$ cat src/rtl/idli_sqi_burst_ctrl_m_pkg.sv
// Shared types and constants for the SQI burst controller.
// Holds the FSM state encoding, pad-direction encoding and SQI opcodes.
package idli_pkg;

  typedef enum logic [2:0] {IDLE, CMD, ADDR, DUMMY, DATA, GUARD} sqi_state_t;

  typedef enum logic {SQI_MODE_IN = 1'b0, SQI_MODE_OUT = 1'b1} sqi_mode_t;

  localparam logic [7:0] SQI_CMD_READ  = 8'h03;
  localparam logic [7:0] SQI_CMD_WRITE = 8'h02;

  function automatic int max3(input int a, input int b, input int c);
    int m;
    m = (a > b) ? a : b;
    return (m > c) ? m : c;
  endfunction

  // States during which a chip select is held low and SCK runs.
  function automatic logic sqi_active(input sqi_state_t s);
    return (s == CMD) || (s == ADDR) || (s == DUMMY) || (s == DATA);
  endfunction

  function automatic logic [3:0] cmd_nibble(input logic wr, input logic lo);
    logic [7:0] c;
    c = wr ? SQI_CMD_WRITE : SQI_CMD_READ;
    return lo ? c[3:0] : c[7:4];
  endfunction

endpackage

$ cat src/rtl/idli_sqi_burst_ctrl_m_if.sv
// Core request/data handshake plus SQI pad signals of the burst controller.
// slave = controller side, master = core/pad side.
interface idli_sqi_burst_ctrl_m_if #(
  parameter int ADDR_NIBBLES = 4,
  parameter int NUM_CS       = 2,
  parameter int BURST_W      = 4
);
  localparam int CS_W = (NUM_CS > 1) ? $clog2(NUM_CS) : 1;

  logic                      i_sqi_req;
  logic                      i_sqi_wr;
  logic [CS_W-1:0]           i_sqi_cs_sel;
  logic [4*ADDR_NIBBLES-1:0] i_sqi_addr;
  logic [BURST_W-1:0]        i_sqi_len;
  logic                      i_sqi_abort;
  logic                      o_sqi_ack;
  logic                      o_sqi_err;
  logic                      o_sqi_busy;
  logic                      o_sqi_wr_rdy;
  logic [3:0]                i_sqi_wdata;
  logic                      o_sqi_rd_vld;
  logic [3:0]                o_sqi_rdata;
  logic                      o_sqi_last;
  logic                      o_sqi_done;
  logic                      o_sqi_sck;
  logic [NUM_CS-1:0]         o_sqi_cs_n;
  logic                      o_sqi_mode;
  logic [3:0]                o_sqi_data;
  logic [3:0]                i_sqi_data;

  modport slave (
    input  i_sqi_req, i_sqi_wr, i_sqi_cs_sel, i_sqi_addr, i_sqi_len, i_sqi_abort,
    input  i_sqi_wdata, i_sqi_data,
    output o_sqi_ack, o_sqi_err, o_sqi_busy, o_sqi_wr_rdy, o_sqi_rd_vld, o_sqi_rdata,
    output o_sqi_last, o_sqi_done, o_sqi_sck, o_sqi_cs_n, o_sqi_mode, o_sqi_data
  );

  modport master (
    output i_sqi_req, i_sqi_wr, i_sqi_cs_sel, i_sqi_addr, i_sqi_len, i_sqi_abort,
    output i_sqi_wdata, i_sqi_data,
    input  o_sqi_ack, o_sqi_err, o_sqi_busy, o_sqi_wr_rdy, o_sqi_rd_vld, o_sqi_rdata,
    input  o_sqi_last, o_sqi_done, o_sqi_sck, o_sqi_cs_n, o_sqi_mode, o_sqi_data
  );

endinterface

$ cat src/rtl/idli_sqi_burst_ctrl_m_sck_gate.sv
// Glitch-free SCK gate: enable is captured while gck is low, then ANDed with gck.
// The enable for cycle N is captured on the falling edge inside cycle N-1.
module idli_sqi_sck_gate_m (
  input  logic gck_i,
  input  logic rst_n_i,
  input  logic en_d_i,
  output logic sck_o
);

  logic en_q;

  always_ff @(negedge gck_i or negedge rst_n_i) begin
    if (!rst_n_i) en_q <= 1'b0;
    else          en_q <= en_d_i;
  end

  assign sck_o = gck_i & en_q;

endmodule

$ cat src/rtl/idli_sqi_burst_ctrl_m.sv
// SQI SRAM burst controller: CMD, ADDR, DUMMY (reads) and nibble-serial DATA phases.
// Request is acked in IDLE only; one GUARD cycle with CS high follows every transfer.
module idli_sqi_burst_ctrl_m
  import idli_pkg::*;
#(
  parameter int ADDR_NIBBLES = 4,
  parameter int NUM_CS       = 2,
  parameter int BURST_W      = 4,
  parameter int DUMMY_CYCLES = 2
) (
  input logic                 i_sqi_gck,
  input logic                 i_sqi_rst_n,
  idli_sqi_burst_ctrl_m_if.slave sqi
);

  localparam int CS_W = (NUM_CS > 1) ? $clog2(NUM_CS) : 1;
  localparam int AW   = 4 * ADDR_NIBBLES;
  localparam int NMAX = max3(ADDR_NIBBLES, DUMMY_CYCLES, 4);
  localparam int NCW  = $clog2(NMAX);

  sqi_state_t         state_q, state_d;
  logic [NCW-1:0]     nib_q, nib_d;
  logic [BURST_W-1:0] word_q, word_d;
  logic [BURST_W-1:0] len_q, len_d;
  logic               wr_q, wr_d;
  logic [CS_W-1:0]    cs_q, cs_d;
  logic [AW-1:0]      addr_q, addr_d;
  logic [NUM_CS-1:0]  cs_n_q, cs_n_d;
  sqi_mode_t          mode_q, mode_d;
  logic               sck_en_d;
  logic               cs_ok, ack, err, wr_rdy, rd_vld, last;
  logic [3:0]         data_out;

  always_comb begin
    state_d  = state_q;
    nib_d    = nib_q;
    word_d   = word_q;
    len_d    = len_q;
    wr_d     = wr_q;
    cs_d     = cs_q;
    addr_d   = addr_q;
    ack      = 1'b0;
    err      = 1'b0;
    wr_rdy   = 1'b0;
    rd_vld   = 1'b0;
    last     = 1'b0;
    data_out = 4'h0;
    cs_ok    = 32'(sqi.i_sqi_cs_sel) < NUM_CS;

    case (state_q)
      IDLE: begin
        if (sqi.i_sqi_req) begin
          if (cs_ok) begin
            ack     = 1'b1;
            wr_d    = sqi.i_sqi_wr;
            cs_d    = sqi.i_sqi_cs_sel;
            addr_d  = sqi.i_sqi_addr;
            len_d   = sqi.i_sqi_len;
            nib_d   = '0;
            word_d  = '0;
            state_d = CMD;
          end else begin
            err = 1'b1;
          end
        end
      end
      CMD: begin
        data_out = cmd_nibble(wr_q, nib_q[0]);
        if (nib_q[0]) begin
          nib_d   = '0;
          state_d = ADDR;
        end else begin
          nib_d = nib_q + 1'b1;
        end
      end
      ADDR: begin
        data_out = addr_q[AW-1 -: 4];
        addr_d   = addr_q << 4;
        if (nib_q == NCW'(ADDR_NIBBLES - 1)) begin
          nib_d   = '0;
          state_d = wr_q ? DATA : DUMMY;
        end else begin
          nib_d = nib_q + 1'b1;
        end
      end
      DUMMY: begin
        if (nib_q == NCW'(DUMMY_CYCLES - 1)) begin
          nib_d   = '0;
          state_d = DATA;
        end else begin
          nib_d = nib_q + 1'b1;
        end
      end
      DATA: begin
        wr_rdy   = wr_q;
        rd_vld   = ~wr_q;
        data_out = sqi.i_sqi_wdata;
        last     = (nib_q == NCW'(3)) && (word_q == len_q);
        if (nib_q == NCW'(3)) begin
          nib_d = '0;
          // Word counter stops at len so an all-ones length never wraps.
          if (last) state_d = GUARD;
          else      word_d  = word_q + 1'b1;
        end else begin
          nib_d = nib_q + 1'b1;
        end
      end
      GUARD:   state_d = IDLE;
      default: state_d = IDLE;
    endcase

    if (sqi.i_sqi_abort && sqi_active(state_q)) state_d = GUARD;

    cs_n_d   = sqi_active(state_d) ? ~(NUM_CS'(1) << cs_d) : '1;
    mode_d   = ((state_d == DUMMY) || (state_d == DATA && !wr_d)) ? SQI_MODE_IN : SQI_MODE_OUT;
    sck_en_d = sqi_active(state_d);
  end

  always_ff @(posedge i_sqi_gck or negedge i_sqi_rst_n) begin
    if (!i_sqi_rst_n) begin
      state_q <= IDLE;
      nib_q   <= '0;
      word_q  <= '0;
      len_q   <= '0;
      wr_q    <= 1'b0;
      cs_q    <= '0;
      addr_q  <= '0;
      cs_n_q  <= '1;
      mode_q  <= SQI_MODE_OUT;
    end else begin
      state_q <= state_d;
      nib_q   <= nib_d;
      word_q  <= word_d;
      len_q   <= len_d;
      wr_q    <= wr_d;
      cs_q    <= cs_d;
      addr_q  <= addr_d;
      cs_n_q  <= cs_n_d;
      mode_q  <= mode_d;
    end
  end

  idli_sqi_sck_gate_m u_sck_gate (
    .gck_i   (i_sqi_gck),
    .rst_n_i (i_sqi_rst_n),
    .en_d_i  (sck_en_d),
    .sck_o   (sqi.o_sqi_sck)
  );

  assign sqi.o_sqi_ack    = ack;
  assign sqi.o_sqi_err    = err;
  assign sqi.o_sqi_busy   = (state_q != IDLE);
  assign sqi.o_sqi_wr_rdy = wr_rdy;
  assign sqi.o_sqi_rd_vld = rd_vld;
  assign sqi.o_sqi_rdata  = sqi.i_sqi_data;
  assign sqi.o_sqi_last   = last;
  assign sqi.o_sqi_done   = (state_q == GUARD);
  assign sqi.o_sqi_cs_n   = cs_n_q;
  assign sqi.o_sqi_mode   = mode_q;
  assign sqi.o_sqi_data   = data_out;

endmodule

$ cat src/flat_wrapper.sv
// flat-port wrapper written by rule: the top's interface ports become plain ports
module idli_sqi_burst_ctrl_m_flat import idli_pkg::*;
#(
  parameter int ADDR_NIBBLES = 4,
  parameter int NUM_CS       = 2,
  parameter int BURST_W      = 4,
  parameter int DUMMY_CYCLES = 2
)
  (i_sqi_gck, i_sqi_rst_n, sqi_i_sqi_req, sqi_i_sqi_wr, sqi_i_sqi_cs_sel, sqi_i_sqi_addr, sqi_i_sqi_len, sqi_i_sqi_abort, sqi_i_sqi_wdata, sqi_i_sqi_data, sqi_o_sqi_ack, sqi_o_sqi_err, sqi_o_sqi_busy, sqi_o_sqi_wr_rdy, sqi_o_sqi_rd_vld, sqi_o_sqi_rdata, sqi_o_sqi_last, sqi_o_sqi_done, sqi_o_sqi_sck, sqi_o_sqi_cs_n, sqi_o_sqi_mode, sqi_o_sqi_data);
  idli_sqi_burst_ctrl_m_if #(.ADDR_NIBBLES(ADDR_NIBBLES), .NUM_CS(NUM_CS), .BURST_W(BURST_W)) sqi_i ();
  input logic i_sqi_gck;
  input logic i_sqi_rst_n;
  input wire logic [$bits(sqi_i.i_sqi_req)-1:0] sqi_i_sqi_req;
  input wire logic [$bits(sqi_i.i_sqi_wr)-1:0] sqi_i_sqi_wr;
  input wire logic [$bits(sqi_i.i_sqi_cs_sel)-1:0] sqi_i_sqi_cs_sel;
  input wire logic [$bits(sqi_i.i_sqi_addr)-1:0] sqi_i_sqi_addr;
  input wire logic [$bits(sqi_i.i_sqi_len)-1:0] sqi_i_sqi_len;
  input wire logic [$bits(sqi_i.i_sqi_abort)-1:0] sqi_i_sqi_abort;
  input wire logic [$bits(sqi_i.i_sqi_wdata)-1:0] sqi_i_sqi_wdata;
  input wire logic [$bits(sqi_i.i_sqi_data)-1:0] sqi_i_sqi_data;
  output wire logic [$bits(sqi_i.o_sqi_ack)-1:0] sqi_o_sqi_ack;
  output wire logic [$bits(sqi_i.o_sqi_err)-1:0] sqi_o_sqi_err;
  output wire logic [$bits(sqi_i.o_sqi_busy)-1:0] sqi_o_sqi_busy;
  output wire logic [$bits(sqi_i.o_sqi_wr_rdy)-1:0] sqi_o_sqi_wr_rdy;
  output wire logic [$bits(sqi_i.o_sqi_rd_vld)-1:0] sqi_o_sqi_rd_vld;
  output wire logic [$bits(sqi_i.o_sqi_rdata)-1:0] sqi_o_sqi_rdata;
  output wire logic [$bits(sqi_i.o_sqi_last)-1:0] sqi_o_sqi_last;
  output wire logic [$bits(sqi_i.o_sqi_done)-1:0] sqi_o_sqi_done;
  output wire logic [$bits(sqi_i.o_sqi_sck)-1:0] sqi_o_sqi_sck;
  output wire logic [$bits(sqi_i.o_sqi_cs_n)-1:0] sqi_o_sqi_cs_n;
  output wire logic [$bits(sqi_i.o_sqi_mode)-1:0] sqi_o_sqi_mode;
  output wire logic [$bits(sqi_i.o_sqi_data)-1:0] sqi_o_sqi_data;
  assign sqi_i.i_sqi_req = sqi_i_sqi_req;
  assign sqi_i.i_sqi_wr = sqi_i_sqi_wr;
  assign sqi_i.i_sqi_cs_sel = sqi_i_sqi_cs_sel;
  assign sqi_i.i_sqi_addr = sqi_i_sqi_addr;
  assign sqi_i.i_sqi_len = sqi_i_sqi_len;
  assign sqi_i.i_sqi_abort = sqi_i_sqi_abort;
  assign sqi_i.i_sqi_wdata = sqi_i_sqi_wdata;
  assign sqi_i.i_sqi_data = sqi_i_sqi_data;
  assign sqi_o_sqi_ack = sqi_i.o_sqi_ack;
  assign sqi_o_sqi_err = sqi_i.o_sqi_err;
  assign sqi_o_sqi_busy = sqi_i.o_sqi_busy;
  assign sqi_o_sqi_wr_rdy = sqi_i.o_sqi_wr_rdy;
  assign sqi_o_sqi_rd_vld = sqi_i.o_sqi_rd_vld;
  assign sqi_o_sqi_rdata = sqi_i.o_sqi_rdata;
  assign sqi_o_sqi_last = sqi_i.o_sqi_last;
  assign sqi_o_sqi_done = sqi_i.o_sqi_done;
  assign sqi_o_sqi_sck = sqi_i.o_sqi_sck;
  assign sqi_o_sqi_cs_n = sqi_i.o_sqi_cs_n;
  assign sqi_o_sqi_mode = sqi_i.o_sqi_mode;
  assign sqi_o_sqi_data = sqi_i.o_sqi_data;
  idli_sqi_burst_ctrl_m #(.ADDR_NIBBLES(ADDR_NIBBLES), .NUM_CS(NUM_CS), .BURST_W(BURST_W), .DUMMY_CYCLES(DUMMY_CYCLES)) u_core (.i_sqi_gck(i_sqi_gck), .i_sqi_rst_n(i_sqi_rst_n), .sqi(sqi_i));
endmodule
$ cat config.mk
export PLATFORM = asap7
export DESIGN_NAME = idli_sqi_burst_ctrl_m_flat
export DESIGN_NICKNAME = d
export VERILOG_FILES = /design/src/rtl/idli_sqi_burst_ctrl_m_pkg.sv /design/src/rtl/idli_sqi_burst_ctrl_m_if.sv /design/src/rtl/idli_sqi_burst_ctrl_m_sck_gate.sv /design/src/rtl/idli_sqi_burst_ctrl_m.sv /design/src/flat_wrapper.sv
export SDC_FILE = /design/constraint.sdc
export NUM_CORES = 1
export LEC_CHECK = 0
export ABC_AREA = 1
export BUFFER_PORTS_ARGS = -buffer_cell BUFx2_ASAP7_75t_R
export CAP_MARGIN = 40
export CORE_MARGIN = 0.75
export CORE_UTILIZATION = 50
export CORNER = TC
export CTS_BUF_LIST = BUFx4_ASAP7_75t_R
export CTS_CLUSTER_SIZE = 16
export DETAILED_ROUTE_END_ITERATION = 7
export PLACE_DENSITY = 0.76
export REMOVE_ABC_BUFFERS = 1
export SLEW_MARGIN = 30
export SYNTH_ARGS = -nofsm -noshare
export SYNTH_HDL_FRONTEND = slang
export SYNTH_SLANG_ARGS = --single-unit
export TNS_END_PERCENT = 20
$ cat constraint.sdc
# times in ps, capacitances in fF
create_clock -name i_sqi_gck -period 360 [get_ports i_sqi_gck]
set_input_delay 54 -clock i_sqi_gck [delete_from_list [all_inputs] [get_ports i_sqi_gck]]
set_output_delay 54 -clock i_sqi_gck [all_outputs]
set_load 2 [all_outputs]
# After elaboration in Yosys (flattened, before gate mapping)
# Cells that the tools add are included.
[classes] eq_ne=15 addsub=2 shift=1 bitwise_logic=3 reduce_logical=21 n_mux=34
[op_table] operator="case mux 16 bit (2 select lines)" n=1
[op_table] operator="2-to-1 mux 3 bit" n=8
[op_table] operator="2-to-1 mux 16 bit" n=1
[op_table] operator="2-to-1 mux 4 bit" n=4
[op_table] operator="case mux 3 bit (5 select lines)" n=1
[op_table] operator="== test 3 x 2 -> 1 bit (second input constant)" n=4
[op_table] operator="case mux 4 bit (3 select lines)" n=1
[op_table] operator="2-to-1 mux 1 bit" n=11
[op_table] operator="2-to-1 mux 2 bit" n=5
[op_table] operator="== test 3 bit (second input constant)" n=3
[op_table] operator="case mux 2 bit (4 select lines)" n=1
[op_table] operator="case mux 4 bit (2 select lines)" n=1
[op_table] operator="logical OR 1 bit" n=7
[op_table] operator="== test 3 x 1 -> 1 bit (second input constant)" n=2
[op_table] operator="AND reduction 2 bit" n=3
[op_table] operator="adder 4 x 1 -> 4 bit (second input constant)" n=1
[op_table] operator="== test 4 bit" n=1
[op_table] operator="!= test 2 bit (second input constant)" n=2
[op_table] operator="AND reduction 4 bit" n=1
[op_table] operator="nonzero test 2 bit" n=2
[op_table] operator="nonzero test 4 bit" n=1
[op_table] operator="logical AND 1 bit" n=3
[op_table] operator="zero test 3 bit" n=1
[op_table] operator="nonzero test 3 bit" n=1
[op_table] operator="other kinds (10)" n=10
[totals] output_inout_bits=19 input_bits=34 reg_bits=35

# Logic depth before layout (Yosys ltp)
[depth] ltp_word=11 mapped_depth=10 mapped_depth_nobuf=9

# Modules after synthesis
# From an unflattened synthesis, not the netlist that was laid out.
[unflattened] hier_cells=226 hier_area_um2=31.303
[modules_own_cells] mod="idli_sqi_burst_ctrl_m" n_inst=1 cells_each=222 seq_area_each_um2=12.889 area_per_inst_um2=30.647
[modules_own_cells] mod="idli_sqi_sck_gate_m" n_inst=1 cells_each=4 seq_area_each_um2=0.379 area_per_inst_um2=0.656

==> results_dict.tcl <==
set metrics [dict create \
    viasPerCell 5.70 \
    cpMaxStageDelayCell "DFFASRHQNx1" \
    crit_type "reg2reg" \
    route.m4.wl_um 67 \
    power-per-cell-area_nw_per_um2 18700 \
    violations "negative setup slack" \
    nets 368 \
    portBuffers 43 \
    status "finished, violations left" \
    cp.buffers_inverters 3 \
    mostFrequentLayoutCells "BUFx2, BUFx3, INVx1, DFFASRHQNx1, TIEHIx1" \
    die_area_um2 88.4 \
    wl_m3_um 292 \
    ir_worst_vdd_v 0.00447 \
    m3_usage 0.183 \
    slew_headroom 0.677 \
    vias 2240 \
    grt_usage 0.0839 \
    r2r-end "u_core.u_sck_gate.en_q" \
    rows 29 \
    drt_iter0_markers 45 \
    first_global_vias 2267 \
    yosys_register_bits 35 \
    layout_setup_ws_ps -71.4 \
    critPathCaptureType "flop" \
    rr_worst_depth 9 \
    fin_worst_skew_ps 13.7 \
    root_buffer "BUFx4" \
    finalHoldViolCount 0 \
    clockBufferDepth 2 \
    synth-warning-count 1 \
    cp-start-kind "flop" \
    wl_per_cell_um 1.44 \
    syn_avg_cell_area_um2 0.143 \
    cts_buffers 5 \
    postCtsHoldBufs 0 \
    worst-path-max-fanout 4 \
    insertion_delay_ps 66 \
    regToRegSetupSlack_ps -71 \
    max_cap_violations 0 \
    hold_path.class "in2reg" \
    yosysUniqueCellTypes 31 \
    placed_cell_area_um2 40.2 \
    fill_cells 313 \
    seq_area_um2 13.3 \
    wl_m2_um 180 \
    finalSetupTns_ps -106 \
    grt_max_degree 35 \
    num_io_pins 53 \
    tightest_slew_ps 103 \
    design_area_um2 41.1 \
    path_clk_slew_ps 25 \
    hold_depth 2 \
    cts_tree "done" \
    utilization 0.667 \
    synth_area_um2 31.2 \
    crit_family "simple AND/OR/NAND/NOR gates" \
    wl_um 566 \
    finalSetupViolations 3 \
    crit_chain "BUFx6f -> INVx5 -> AND3x4 -> NAND2x2 -> INVx2 -> NAND2x2 -> NAND3x2 -> NOR2x1 -> XOR2x2" \
    die_h_um 9.40 \
    overflow 0 \
    holdPathEnd "u_core.len_q[2]" \
    dieWidth_um 9.40 \
    holdWs_ps 13.8 \
    worstPathArrival_ps 302 \
    drive_gt1_frac 0.379 \
    r2r-start "u_core.state_q[2]" \
    cpMostUsedCell "NAND2x2" \
    dp_hpwl_um 451 \
    gp_congestion 0.562 \
    min_from "sqi_i_sqi_len[2]" \
    max_stage_delay_ps 74 \
    seq_area_frac_synth 0.425 \
    synth_cells 218 \
    multiInputGateArea_um2 14.4 \
    syn2layout_area_growth_pct 31.8 \
    m2_usage 0.169 \
    grt_use_m4 0.0252 \
    core_area_um2 61.7 \
    final-max-slew-violation-count 0 \
    cp.required_ps 231 \
    ant_nets 0 \
    ctsHtreeMaxLevel 2 \
    num_antenna_cells 0 \
    first_pass_iters 4 \
    start_util 0.506 \
    p_leak_nw 29.4 \
    gr-max-usage-layer "M3" \
    rsz0062_at_grt "yes" \
    grt_pass1_wl_um 940 \
    route.detailed.drc 0 \
]
## state kept, by name, summed over array words and instances (netlist names)
signal,cells
u_core.sqi.o_sqi_cs_n,2
u_core.state_q,3
u_core.len_q,4
u_core.word_q,4
u_core.addr_q,16
u_core.cs_q,1
u_core.u_sck_gate.en_q,1
u_core.sqi.o_sqi_mode,1
u_core.nib_q,2
u_core.wr_q,1
## metal layers
layer | share of wire | vias to the layer above
M1 | - | 900
M3 | 0.52 | 151
M5 | 0.041 | 6
M7 | 0 | -
M2 | 0.32 | 1145
M4 | 0.12 | 38
M6 | 0.0018 | 0
## how the worst max path moves through the flow
stage | from | end | slack, ps | depth (start not counted)
after detailed placement | u_core.state_q[0] | u_core.u_sck_gate.en_q | -81 | 8
final | u_core.state_q[2] | u_core.u_sck_gate.en_q | -71 | 9
after floorplan | u_core.state_q[1] | u_core.u_sck_gate.en_q | -121 | 6
after global placement | u_core.state_q[0] | u_core.u_sck_gate.en_q | -74 | 8
after global routing | u_core.state_q[0] | u_core.u_sck_gate.en_q | -81 | 8
after CTS | u_core.state_q[0] | u_core.u_sck_gate.en_q | -71 | 8
## cells in the mapped netlist, drive strengths merged
| cell type | n | share of area |
|---|---|---|
| AND3 | 6 | 0.024 |
| AND2 | 3 | 0.010 |
| INV | 42 | 0.065 |
| AO32 | 11 | 0.041 |
| OAI21 | 3 | 0.011 |
| TIEHI | 1 | 0.0014 |
| XNOR2 | 4 | 0.021 |
| NAND2 | 18 | 0.058 |
| AO21 | 16 | 0.045 |
| AO221 | 9 | 0.042 |
| TIELO | 1 | 0.0014 |
| DFFASRHQN | 35 | 0.43 |
| OA21 | 4 | 0.013 |
| XOR2 | 1 | 0.0051 |
| OR3 | 2 | 0.0056 |
| NOR3 | 6 | 0.039 |
| AOI21 | 8 | 0.030 |
| NAND3 | 3 | 0.020 |
| BUF | 14 | 0.044 |
| NOR2 | 29 | 0.089 |
| AOI22 | 2 | 0.0093 |
## repair_timing
action,4_1_cts,5_1_grt
pin swaps,6,0
setup buffers,1,0
resized for setup,1,0
gates cloned,0,0
endpoints found under the setup margin,3,3
## power by group
group	internal [mW]	total [mW]	switching, mW	leakage (nW)
registers	0.184	0.215	0.0315	5.99
logic	0.230	0.469	0.240	22.2
clock network	0.0342	0.0839	0.0498	1.13
## per-stage QoR
| stage | cells | worst slack (ps) | total power [mW] |
|---|---|---|---|
| after floorplan | 238 | -121 | 0.538 |
| after global placement | 383 | -73.9 | 0.689 |
| after detailed placement | 383 | -80.7 | 0.695 |
| after CTS | 393 | -71.0 | 0.773 |
| after global routing | 393 | -81.3 | 0.800 |
| final | 393 | -71.4 | 0.769 |
## layout make-up
class	count	share of cell area
multi-input combinational	125	0.351
tie	36	0.0383
timing repair buffer	87	0.176
clock buffer	6	0.0145
sequential	35	0.322
tap	58	0.0411
inverter	41	0.0482
clock inverter	5	0.00850
## kinds of logic after synthesis
family / after synthesis / synth area share
xor+xnor: 5 / 0.0257
compound gates: 53 / 0.191
buf+inv: 56 / 0.109
other cells: 2 / 0.00280
flops: 35 / 0.425
simple gates: 67 / 0.246
Power figures use the tool's default switching activity.
